### src/rtl/game_pkg.sv
// Shared types and constants for the binary math game round controller.
package game_pkg;

  localparam int NUM_W = 4;
  localparam int ANS_W = 5;

  localparam logic OP_ADD = 1'b0;
  localparam logic OP_SUB = 1'b1;

  typedef enum logic [3:0] {
    ST_IDLE,
    ST_REQ_A,
    ST_CAP_A,
    ST_REQ_B,
    ST_CAP_B,
    ST_REQ_OP,
    ST_CAP_OP,
    ST_ASK,
    ST_DONE
  } state_t;

endpackage

### src/rtl/answer_calc.sv
// Combinational answer generator: decides whether the operands must be swapped
// so a subtraction stays non-negative, and forms the expected 5-bit result.
module answer_calc
  import game_pkg::*;
(
  input  logic [NUM_W-1:0] a_i,
  input  logic [NUM_W-1:0] b_i,
  input  logic             op_i,
  output logic             swap_o,
  output logic [ANS_W-1:0] expected_o
);

  logic [ANS_W-1:0] a_ext;
  logic [ANS_W-1:0] b_ext;

  assign a_ext = ANS_W'(a_i);
  assign b_ext = ANS_W'(b_i);

  // Sum for add; larger minus smaller for subtract.
  always_comb begin
    swap_o = (op_i == OP_SUB) && (a_i < b_i);
    if (op_i == OP_ADD) begin
      expected_o = a_ext + b_ext;
    end else if (swap_o) begin
      expected_o = b_ext - a_ext;
    end else begin
      expected_o = a_ext - b_ext;
    end
  end

endmodule

### src/rtl/question_round_ctrl.sv
// Round controller for the binary math game. Draws operand A, operand B and
// an operator bit from the LFSR source (one Enable pulse per draw, with an
// idle-Enable cycle between draws), asks the question, judges the answer and
// keeps a saturating score over ROUNDS rounds.
// Optional feature: define ROUND_TIMER_EN to add a per-question timeout of
// TIMEOUT_CYC cycles; expiry counts as a wrong answer.
module question_round_ctrl
  import game_pkg::*;
#(
  parameter int ROUNDS      = 10,
  parameter int SCORE_W     = 8,
  parameter int TIMEOUT_CYC = 500000000
) (
  input  logic               Clock,
  input  logic               Reset,
  input  logic               Start,
  input  logic               Submit,
  input  logic [ANS_W-1:0]   Answer,
  input  logic [NUM_W-1:0]   Rand,
  output logic               RandEnable,
  output logic [NUM_W-1:0]   OpA,
  output logic [NUM_W-1:0]   OpB,
  output logic               OpSub,
  output logic               Asking,
  output logic               Correct,
  output logic               Wrong,
  output logic [SCORE_W-1:0] Score,
  output logic [7:0]         Round,
  output logic               GameOver
);

  localparam logic [7:0] ROUNDS_L = 8'(ROUNDS);

  state_t             state_q,   state_d;
  logic [NUM_W-1:0]   opa_q,     opa_d;
  logic [NUM_W-1:0]   opb_q,     opb_d;
  logic               opsub_q,   opsub_d;
  logic [ANS_W-1:0]   exp_q,     exp_d;
  logic [SCORE_W-1:0] score_q,   score_d;
  logic [7:0]         round_q,   round_d;
  logic               correct_q, correct_d;
  logic               wrong_q,   wrong_d;

  logic               swap;
  logic [ANS_W-1:0]   calc_exp;
  logic [7:0]         round_inc;
  logic               expired;

  function automatic logic [SCORE_W-1:0] sat_inc(input logic [SCORE_W-1:0] v);
    return (&v) ? v : v + SCORE_W'(1);
  endfunction

  // The operator bit is judged live from Rand during CAP_OP so Expected and
  // the swapped operands land on the same edge as OpSub.
  answer_calc u_answer_calc (
    .a_i        (opa_q),
    .b_i        (opb_q),
    .op_i       (Rand[0]),
    .swap_o     (swap),
    .expected_o (calc_exp)
  );

  assign round_inc = round_q + 8'd1;

`ifdef ROUND_TIMER_EN
  localparam int TMR_W = (TIMEOUT_CYC > 1) ? $clog2(TIMEOUT_CYC) : 1;

  logic [TMR_W-1:0] tmr_q, tmr_d;

  assign expired = (state_q == ST_ASK) && (tmr_q == '0);

  // Load the budget on the way into ASK, count down while asking.
  always_comb begin
    tmr_d = tmr_q;
    if (state_q == ST_CAP_OP) begin
      tmr_d = TMR_W'(TIMEOUT_CYC - 1);
    end else if ((state_q == ST_ASK) && (tmr_q != '0)) begin
      tmr_d = tmr_q - TMR_W'(1);
    end
  end

  // Timer register.
  always_ff @(posedge Clock) begin
    if (!Reset) begin
      tmr_q <= '0;
    end else begin
      tmr_q <= tmr_d;
    end
  end
`else
  logic timer_unused;
  assign timer_unused = (TIMEOUT_CYC == 0);
  assign expired      = 1'b0;
`endif

  // Next-state, operand capture, judging and score/round bookkeeping.
  always_comb begin
    state_d   = state_q;
    opa_d     = opa_q;
    opb_d     = opb_q;
    opsub_d   = opsub_q;
    exp_d     = exp_q;
    score_d   = score_q;
    round_d   = round_q;
    correct_d = 1'b0;
    wrong_d   = 1'b0;

    unique case (state_q)
      ST_IDLE, ST_DONE: begin
        if (Start) begin
          state_d = ST_REQ_A;
          score_d = '0;
          round_d = '0;
        end
      end
      ST_REQ_A:  state_d = ST_CAP_A;
      ST_CAP_A: begin
        opa_d   = Rand;
        state_d = ST_REQ_B;
      end
      ST_REQ_B:  state_d = ST_CAP_B;
      ST_CAP_B: begin
        opb_d   = Rand;
        state_d = ST_REQ_OP;
      end
      ST_REQ_OP: state_d = ST_CAP_OP;
      ST_CAP_OP: begin
        opsub_d = Rand[0];
        exp_d   = calc_exp;
        if (swap) begin
          opa_d = opb_q;
          opb_d = opa_q;
        end
        state_d = ST_ASK;
      end
      ST_ASK: begin
        if (Submit || expired) begin
          if (Submit && (Answer == exp_q)) begin
            correct_d = 1'b1;
            score_d   = sat_inc(score_q);
          end else begin
            wrong_d = 1'b1;
          end
          round_d = round_inc;
          state_d = (round_inc == ROUNDS_L) ? ST_DONE : ST_REQ_A;
        end
      end
      default:   state_d = ST_IDLE;
    endcase
  end

  // State and datapath registers.
  always_ff @(posedge Clock) begin
    if (!Reset) begin
      state_q   <= ST_IDLE;
      opa_q     <= '0;
      opb_q     <= '0;
      opsub_q   <= 1'b0;
      exp_q     <= '0;
      score_q   <= '0;
      round_q   <= '0;
      correct_q <= 1'b0;
      wrong_q   <= 1'b0;
    end else begin
      state_q   <= state_d;
      opa_q     <= opa_d;
      opb_q     <= opb_d;
      opsub_q   <= opsub_d;
      exp_q     <= exp_d;
      score_q   <= score_d;
      round_q   <= round_d;
      correct_q <= correct_d;
      wrong_q   <= wrong_d;
    end
  end

  assign RandEnable = (state_q == ST_REQ_A) || (state_q == ST_REQ_B) ||
                      (state_q == ST_REQ_OP);
  assign Asking     = (state_q == ST_ASK);
  assign GameOver   = (state_q == ST_DONE);
  assign OpA        = opa_q;
  assign OpB        = opb_q;
  assign OpSub      = opsub_q;
  assign Correct    = correct_q;
  assign Wrong      = wrong_q;
  assign Score      = score_q;
  assign Round      = round_q;

endmodule

### config.mk
export PLATFORM = asap7
export DESIGN_NAME = question_round_ctrl
export DESIGN_NICKNAME = d
export VERILOG_FILES = /design/src/rtl/game_pkg.sv /design/src/rtl/answer_calc.sv /design/src/rtl/question_round_ctrl.sv
export SDC_FILE = /design/constraint.sdc
export NUM_CORES = 1
export LEC_CHECK = 0
export ABC_AREA = 1
export BUFFER_PORTS_ARGS = -buffer_cell BUFx2_ASAP7_75t_R
export CORE_UTILIZATION = 50
export CORNER = BC
export DETAILED_ROUTE_END_ITERATION = 6
export PLACE_DENSITY = 0.7
export RECOVER_POWER = 100
export SKIP_LAST_GASP = 1
export SLEW_MARGIN = 20
export SYNTH_ARGS = -nofsm -noshare
export SYNTH_HDL_FRONTEND = slang
export SYNTH_SLANG_ARGS = --single-unit
### constraint.sdc
# times in ps, capacitances in fF
create_clock -name Clock -period 290 [get_ports Clock]
set_input_delay 14.5 -clock Clock [delete_from_list [all_inputs] [get_ports Clock]]
set_output_delay 14.5 -clock Clock [all_outputs]
set_load 5 [all_outputs]
==> metrics.cfg, run 1 <==
[outcome]
status=completed

[clock_network]
clockRootBuffer=BUFx2
cts-htree-levels=2
clock_sinks=36
clk_latency_ps=42
cts_max_path_buffers=2
numCtsBuffers=5
tritoncts=built
cts-hold-fix-buffers=4
cts_setup_buffers=0
clk_pin_slew_worst_paths_ps=31
cts_resized=0

[route]
dr_total_vias=2783
wl_um=715
drtIter0Drc=27
dr.pass1.iters=2
drc=0
antenna_left=0
wl_per_cell_um=1.63
drt-vias-per-instance=6.34

[worst_setup_path]
crit_type=flop to flop
cp_slowest_stage_delay_ps=63
crit_chain=NOR2x2 -> AND3x4 -> NAND2x1 -> OAI21x1 -> NOR2x2 -> INVx1 -> AO21x1 -> NOR2x1
r2r_setup_slack_ps=32
cpMostUsedCell=NOR2x2
worstPathRequired_ps=324
crit-reg2reg-launch=state_q[1]$_SDFFE_PN0P_
worstPathArrival_ps=292
crit_buf_inv=1
cp-end-kind=flop
critPathLaunchType=flop
r2r_end=Round[0]$_SDFFE_PN0P_
cp_max_fo=14
path_delay_family=simple AND/OR/NAND/NOR gates
ff2ff_path_depth=8
cpMaxStageDelayCell=DFFHQNx1

[synth]
synth_largest_area_cell=DFFHQNx1
synthTopCellsByCount=INVx1 (46), AOI21x1 (40), DFFHQNx1 (36)
synth_area_um2=39.6
synth_warnings=1
ys_seq_area_frac=0.265
synth-xor-area-share=0.0850
yosys_register_bits=36
synth.distinct_cells=30
synth_adder_area_share=0.0257
synth_comb_area_leader=simple AND/OR/NAND/NOR gates
synth_ff_type=DFFHQNx1
yosys.area_share.simple=0.271
yosys-top-cells-area=DFFHQNx1 (26%), AOI21x1 (12%), OAI21x1 (7.1%)
postSynthCellCount=327
yosysTopAreaCellShare=0.265
synth.avg_cell_area_um2=0.121
synth-compound-area-share=0.271
syn_nets=345
yosysMostFrequentCell=INVx1
async_flop_share=0

[pwr]
p_per_area_nw_per_um2=11200
peakVddDrop_v=0.00369
leakage_nw=28.1

[sta]
finalHoldViolCount=0
drv_slew=0
fin_crit_sh=0.891
worst_slew_pin_slew_ps=89.7
max_freq_ghz=3.87
finalSetupTns_ps=0
fin_skew_ps=4.74
setup_viol=0
slew_headroom=0.720
rsz0062_at_grt=false
holdWs_ps=1.88
finalWorstSetupSlack_ps=31.6
fin_crit_ps=258

[die]
die_area_um2=119
die_x_um=10.9
row_count=32
fp.coreArea_um2=76.5
ioPinCount=43
start_util=0.518
die_y_um=10.9

[layout]
syn2layout_area_growth_pct=13.5
post-route-util=0.588
drive_above_1_share=0.296
final_area_um2=45.0
nets=392
diodes=0

[worst_hold_path]
min_path_cells=4
worstHoldStart=Submit
min_to=Round[7]$_SDFFE_PN0P_
hold_class=primary input to flop

[global_routing]
grt_max_degree=16
grt_pass1_wl_um=1180
grt_use_total=0.0750
grt_pass1_vias=2567
grt.overflow.total=0

[placed_design]
globalplace.congestion=0.543
dp_slack_ps=48.0
hpwl_um=573
place_area_um2=43.9
io_buffer_count=42

[run]
cap_viol_max_count=0

-- through the flow --
| step | power, mW | cells |
|---|---|---|
| final | 0.503 | 439 |
| after global routing | 0.518 | 439 |
| after CTS | 0.507 | 439 |
| after detailed placement | 0.367 | 427 |
| after global placement | 0.366 | 427 |
| after floorplan | 0.354 | 327 |
-- area by class of cell --
type                    instances  area [um^2]
flip-flops and latches         36         10.5
clock buffers                   7        0.831
fillers                       449         31.5
inverters                      52         2.29
multi-input cells             230         25.8
clock inverters                 1        0.102
well taps                      64         1.87
repair buffers                 49         3.60
-- worst reg2reg max path: stages, from the launching register on --
cell and delay [ps]:
DFFHQNx1 63, NOR2x2 16, AND3x4 28, NAND2x1 23
OAI21x1 26, NOR2x2 35, INVx1 32, AO21x1 25
NOR2x1 7
-- layer usage --
metal  GRT usage  share of wire  wire length (um)
M4        0.0204          0.064                46
M7             0              0                 0
M3         0.144           0.47               336
M5        0.0191          0.028                20
M2         0.181           0.43               310
M6             0              0                 0
-- placed cells by master, fill, tap and decap left out --
cell type / n
AND2x2: 14
AND3x1: 11
AND3x2: 1
AND3x4: 1
AND4x1: 1
AO21x1: 19
AOI211x1: 2
AOI21x1: 40
BUFx12: 2
BUFx2: 52
BUFx3: 2
DFFHQNx1: 36
FAx1: 5
INVx1: 51
INVx2: 1
INVx5: 1
NAND2x1: 30
NAND3x1: 12
NOR2x1: 26
NOR2x2: 3
NOR3x1: 1
OA211x2: 2
OA21x2: 10
OAI21x1: 24
OR2x2: 1
OR3x1: 3
OR4x1: 3
XNOR2x2: 5
XOR2x2: 16
-- sequential cells by signal (all words and copies together) (netlist names) --
| register | cells |
|---|---|
| Round | 8 |
| Score | 8 |
| exp_q | 5 |
| OpA | 4 |
| OpB | 4 |
| state_q | 4 |
| Correct | 1 |
| OpSub | 1 |
| Wrong | 1 |
-- how the worst max path moves through the flow --
stage / start / end / depth (start not counted)
final: state_q[1]$_SDFFE_PN0P_ / Round[0]$_SDFFE_PN0P_ / 8
after global routing: state_q[1]$_SDFFE_PN0P_ / Round[0]$_SDFFE_PN0P_ / 8
after CTS: state_q[1]$_SDFFE_PN0P_ / Round[3]$_SDFFE_PN0P_ / 8
after detailed placement: state_q[1]$_SDFFE_PN0P_ / Round[3]$_SDFFE_PN0P_ / 8
after global placement: state_q[1]$_SDFFE_PN0P_ / Round[3]$_SDFFE_PN0P_ / 8
after floorplan: OpA[0]$_SDFFE_PN0P_ / exp_q[3]$_SDFFE_PN0P_ / 9
-- where the power goes --
| group | internal, mW | switching [mW] | total, mW | leakage, nW |
|---|---|---|---|---|
| combinational | 0.0566 | 0.0953 | 0.152 | 21.4 |
| sequential | 0.196 | 0.0102 | 0.207 | 5.92 |
| clock | 0.0731 | 0.0717 | 0.145 | 0.756 |
| total | 0.326 | 0.177 | 0.503 | 28.1 |
-- logic make-up (layout without fill, tap and decap cells) --
logic type	after synthesis	after routing
AND/OR/NAND/NOR	107	107
AO/OA/AOI/OAI	97	97
flip-flops	36	36
adder cells (fa/ha/maj)	5	5
buffers and inverters	61	109
XOR/XNOR	21	21
Power figures use the tool's default switching activity.
==> run 2, diff against run 1 <==
--- a/config.mk
+++ b/config.mk
@@ -6,7 +6,7 @@
 export NUM_CORES = 1
 export LEC_CHECK = 0
 export ABC_AREA = 1
-export BUFFER_PORTS_ARGS = -buffer_cell BUFx2_ASAP7_75t_R
+export BUFFER_PORTS_ARGS = -buffer_cell BUFx4_ASAP7_75t_R
 export CORE_UTILIZATION = 50
 export CORNER = BC
 export DETAILED_ROUTE_END_ITERATION = 6
==> metrics.cfg, run 2 (synthesis results as in run 1) <==
[outcome]
status=completed

[clock_network]
clk_pin_slew_worst_paths_ps=27  ; -4 ps
cts_max_path_buffers=2  ; unchanged
cts_resized=0  ; unchanged
cts-hold-fix-buffers=4  ; unchanged
numCtsBuffers=5  ; unchanged
cts_setup_buffers=0  ; unchanged
clock_sinks=36  ; unchanged
clk_latency_ps=39  ; -2 ps
clockRootBuffer=BUFx2
tritoncts=built
cts-htree-levels=2  ; unchanged

[route]
drt-vias-per-instance=6.42  ; +1.3%
dr_total_vias=2812  ; +1.0%
wl_um=729  ; +2.0%
drtIter0Drc=25  ; -7.4%
dr.pass1.iters=2  ; unchanged
wl_per_cell_um=1.66  ; +2.2%
antenna_left=0  ; unchanged
drc=0  ; unchanged

[layout]
diodes=0  ; unchanged
final_area_um2=46.1  ; +2.6%
syn2layout_area_growth_pct=16.4
layout_commonest_cell=INVx1
drive_above_1_share=0.297  ; +0.000791
multiInputGateArea_um2=25.8  ; unchanged
n_fill_cell=439  ; -2.2%
seqCellArea_um2=10.5  ; unchanged
stdcell_count=438  ; -0.23%
nets=391  ; -0.26%
final_cell_mix=INVx1 (50), BUFx4 (42), AOI21x1 (40)

[die]
die_x_um=10.9  ; unchanged
start_util=0.518  ; unchanged
die_y_um=10.9  ; unchanged
ioPinCount=43  ; unchanged
row_count=32  ; unchanged
fp.coreArea_um2=76.5  ; unchanged
die_area_um2=119  ; unchanged

[worst_setup_path]
critPathLaunchType=flop
crit_buf_inv=1  ; unchanged
cp-startpoint=state_q[1]$_SDFFE_PN0P_
cp-end-kind=flop
crit_type=flop to flop
cpMostUsedCell=NOR2x2
ff2ff_path_depth=8  ; unchanged
crit-reg2reg-launch=state_q[1]$_SDFFE_PN0P_
worstPathRequired_ps=319  ; -5 ps
r2r_end=Round[2]$_SDFFE_PN0P_
cp_max_fo=16  ; +2
worstPathArrival_ps=286  ; -6 ps
r2r_setup_slack_ps=32  ; about the same
cpMaxStageDelayCell=DFFHQNx1
crit_chain=NOR2x2 -> AND3x4 -> NAND2x1 -> OAI21x1 -> NOR2x2 -> BUFx2 -> AOI21x1 -> AOI211x1
path_delay_family=simple AND/OR/NAND/NOR gates
cp_slowest_stage_delay_ps=63  ; about the same

[worst_hold_path]
worstHoldStart=Reset
hold_class=primary input to flop
min_to=Correct$_SDFF_PN0_
min_path_cells=3  ; -1

[sta]
finalSetupTns_ps=0  ; unchanged
setup_viol=0  ; unchanged
drv_slew=0  ; unchanged
fin_skew_ps=3.32  ; -1.42 ps
rsz0062_at_grt=false
finalHoldViolCount=0  ; unchanged
fin_crit_sh=0.888  ; -0.00252
slew_headroom=0.607  ; -0.112
max_freq_ghz=3.88  ; +0.28%
worst_slew_pin_slew_ps=126  ; +36.0 ps
fin_crit_ps=258  ; -0.729 ps

[placed_design]
hpwl_um=575  ; +0.40%
io_buffer_count=42  ; unchanged
globalplace.congestion=0.537  ; -1.1%
dp_cells=426  ; -0.23%
place_area_um2=45.0  ; +2.6%

[global_routing]
grt_pass1_vias=2593  ; +1.0%
grt.overflow.total=0  ; unchanged
grt_use_total=0.0772  ; +0.00222
grt_pass1_wl_um=1200  ; +1.7%
grt_max_degree=17  ; +1

[pwr]
p_per_area_nw_per_um2=11100  ; -1.2%
leakage_nw=29.6  ; +5.3%
total_power_mw=0.510  ; +1.3%
peakVddDrop_v=0.00309  ; -16%

[run]
cap_viol_max_count=0  ; unchanged

## run 2: stage by stage
step            util  hold WS, ps  worst slack (ps)
3_3_place_gp   0.589         38.2              50.2
2_1_floorplan      -         17.3              70.2
5_1_grt        0.603         7.48              19.8
3_5_place_dp   0.589         37.2              45.3
6_report       0.603         8.19              32.4
4_1_cts        0.605         7.81              46.3
## run 2: worst max-delay path by stage
stage	endpoint	slack (ps)	cells after the start
after CTS	Round[3]$_SDFFE_PN0P_	46	8
after global routing	Round[2]$_SDFFE_PN0P_	20	8
after floorplan	exp_q[3]$_SDFFE_PN0P_	70	9
after detailed placement	Round[0]$_SDFFE_PN0P_	45	8
final	Round[2]$_SDFFE_PN0P_	32	8
after global placement	Round[0]$_SDFFE_PN0P_	50	8
## run 2: tightest hold or removal path: stages
cell	delay, ps
BUFx2	10
BUFx4	22
AND3x1	14
## run 2: final cells by class
class                      count  share of cell area
clock buffer                   8              0.0205
timing repair buffer          48               0.103
multi-input combinational    230               0.559
inverter                      52              0.0499
sequential                    36               0.227
tap                           64              0.0404
## run 2: power breakdown
part	switching [mW]	internal [mW]	total (mW)
combinational	0.0962	0.0616	0.158
clock	0.0675	0.0781	0.146
sequential	0.0103	0.196	0.207
total	0.174	0.336	0.510
## run 2: metal layers
layer / vias to the layer above / global-route usage / share of wire / wire [um]
M3: 120 / 0.150 / 0.49 / 354
M7: - / 0 / 0 / 0
M1: 1140 / - / - / -
M6: 0 / 0 / 0 / 0
M4: 31 / 0.0197 / 0.062 / 45
M2: 1521 / 0.184 / 0.42 / 308
M5: 0 / 0.0212 / 0.027 / 20
==> run 3, diff against run 2 <==
--- a/config.mk
+++ b/config.mk
@@ -12,6 +12,7 @@
 export DETAILED_ROUTE_END_ITERATION = 6
 export PLACE_DENSITY = 0.7
 export RECOVER_POWER = 100
+export REMOVE_ABC_BUFFERS = 1
 export SKIP_LAST_GASP = 1
 export SLEW_MARGIN = 20
 export SYNTH_ARGS = -nofsm -noshare
==> metrics.cfg, run 3 (synthesis results as in run 1) <==
[clock_network]
numCtsBuffers=5  ; unchanged
clock_sinks=36  ; unchanged
tritoncts=built
cts_max_path_buffers=2  ; unchanged
clk_latency_ps=39  ; about the same
cts-hold-fix-buffers=3  ; -1
cts-htree-levels=2  ; unchanged
cts_setup_buffers=0  ; unchanged
cts_resized=0  ; unchanged
clockRootBuffer=BUFx2
clk_pin_slew_worst_paths_ps=26  ; -2 ps

[route]
drc=0  ; unchanged
route.m4.wl_um=48  ; +6.7%
dr.pass1.iters=4  ; +2
dr_total_vias=2729  ; -3.0%
drt-m2-wl_um=271  ; -12%
wl_um=700  ; -4.0%
drtIter0Drc=42  ; +68%
antenna_left=0  ; unchanged
drt-vias-per-instance=6.23  ; -3.0%
wl_per_cell_um=1.60  ; -4.0%
wl_m3_um=355  ; +0.28%

[worst_setup_path]
cp-end-kind=flop
worstPathRequired_ps=317  ; -2 ps
worstPathArrival_ps=283  ; -3 ps
critPathLaunchType=flop
cp_max_fo=15  ; -1
crit_type=flop to flop

[sta]
fin_skew_ps=3.26  ; -0.0677 ps
max_freq_ghz=3.89  ; +0.35%
drv_slew=0  ; unchanged
holdWs_ps=9.14  ; +0.951 ps
slew_headroom=0.620  ; +0.0130
finalSetupTns_ps=0  ; unchanged
worst_slew_pin_slew_ps=122  ; -4.17 ps
fin_crit_ps=257  ; -0.889 ps
finalHoldViolCount=0  ; unchanged
fin_crit_sh=0.885  ; -0.00307
setup_viol=0  ; unchanged
rsz0062_at_grt=false

[die]
die_y_um=10.9  ; unchanged
die_x_um=10.9  ; unchanged
ioPinCount=43  ; unchanged
start_util=0.518  ; unchanged
row_count=32  ; unchanged
fp.coreArea_um2=76.5  ; unchanged
die_area_um2=119  ; unchanged

[pwr]
p_per_area_nw_per_um2=10200  ; -7.6%
leakage_nw=29.1  ; -1.4%
peakVddDrop_v=0.00312  ; +1.1%

[global_routing]
grt_pass1_wl_um=1180  ; -1.7%
grt_max_degree=16  ; -1
grt.overflow.total=0  ; unchanged
grt_pass1_vias=2655  ; +2.4%
grt_use_total=0.0748  ; -0.00246

[placed_design]
globalplace.congestion=0.565  ; +5.2%
io_buffer_count=42  ; unchanged
hpwl_um=571  ; -0.64%

[layout]
layout_commonest_cell=INVx1
syn2layout_area_growth_pct=15.4
drive_above_1_share=0.291  ; -0.00535
post-route-util=0.598  ; -0.00495
diodes=0  ; unchanged
nets=391  ; unchanged
final_cell_mix=INVx1 (51), BUFx4 (42), AOI21x1 (40)

[outcome]
status=completed

[run]
cap_viol_max_count=0  ; unchanged

[worst_hold_path]
hold_class=primary input to flop

[run 3: cell type report]
type	count	area (um^2)
clock buffers	8	0.627
multi-input cells	230	25.7
fillers	460	30.7
well taps	64	1.87
repair buffers	48	4.75
flip-flops and latches	36	10.5
inverters	52	2.29
[run 3: per-stage QoR]
step | setup WS, ps | instances | total power, mW | area (um^2)
2_1_floorplan | 48.1 | 318 | 0.343 | 38.7
3_3_place_gp | 56.7 | 426 | 0.371 | 45.0
3_5_place_dp | 53.8 | 426 | 0.372 | 45.0
4_1_cts | 50.6 | 437 | 0.471 | 45.9
5_1_grt | 23.4 | 438 | 0.481 | 45.8
6_report | 33.2 | 438 | 0.467 | 45.8
[run 3: worst paths after layout]
path,from,to,slack [ps],depth (start not counted)
worst max-delay path,state_q[1]$_SDFFE_PN0P_,Score[0]$_SDFFE_PN0P_,33,8
worst min-delay path,Submit,Round[7]$_SDFFE_PN0P_,9,4
worst min register to register,exp_q[0]$_SDFFE_PN0P_,exp_q[0]$_SDFFE_PN0P_,43,1
worst max register to register,state_q[1]$_SDFFE_PN0P_,Score[0]$_SDFFE_PN0P_,33,8
[run 3: critical path, stage by stage, from the launching register on]
cell and delay (ps):
DFFHQNx1 59, NOR2x2 15, AND3x4 30, NAND2x1 18, OAI21x1 17, NOR2x1 32
BUFx3 35, AO21x1 22, AOI21x1 9
[run 3: metal layers]
layer,track usage,share of wire
M7,0,0
M6,0,0
M5,0.0257,0.036
M4,0.0217,0.069
M3,0.154,0.51
M2,0.161,0.39
[run 3: where the power goes]
group          switching (mW)  internal (mW)
combinational          0.0947         0.0614
sequential            0.00999          0.196
clock                  0.0647         0.0403
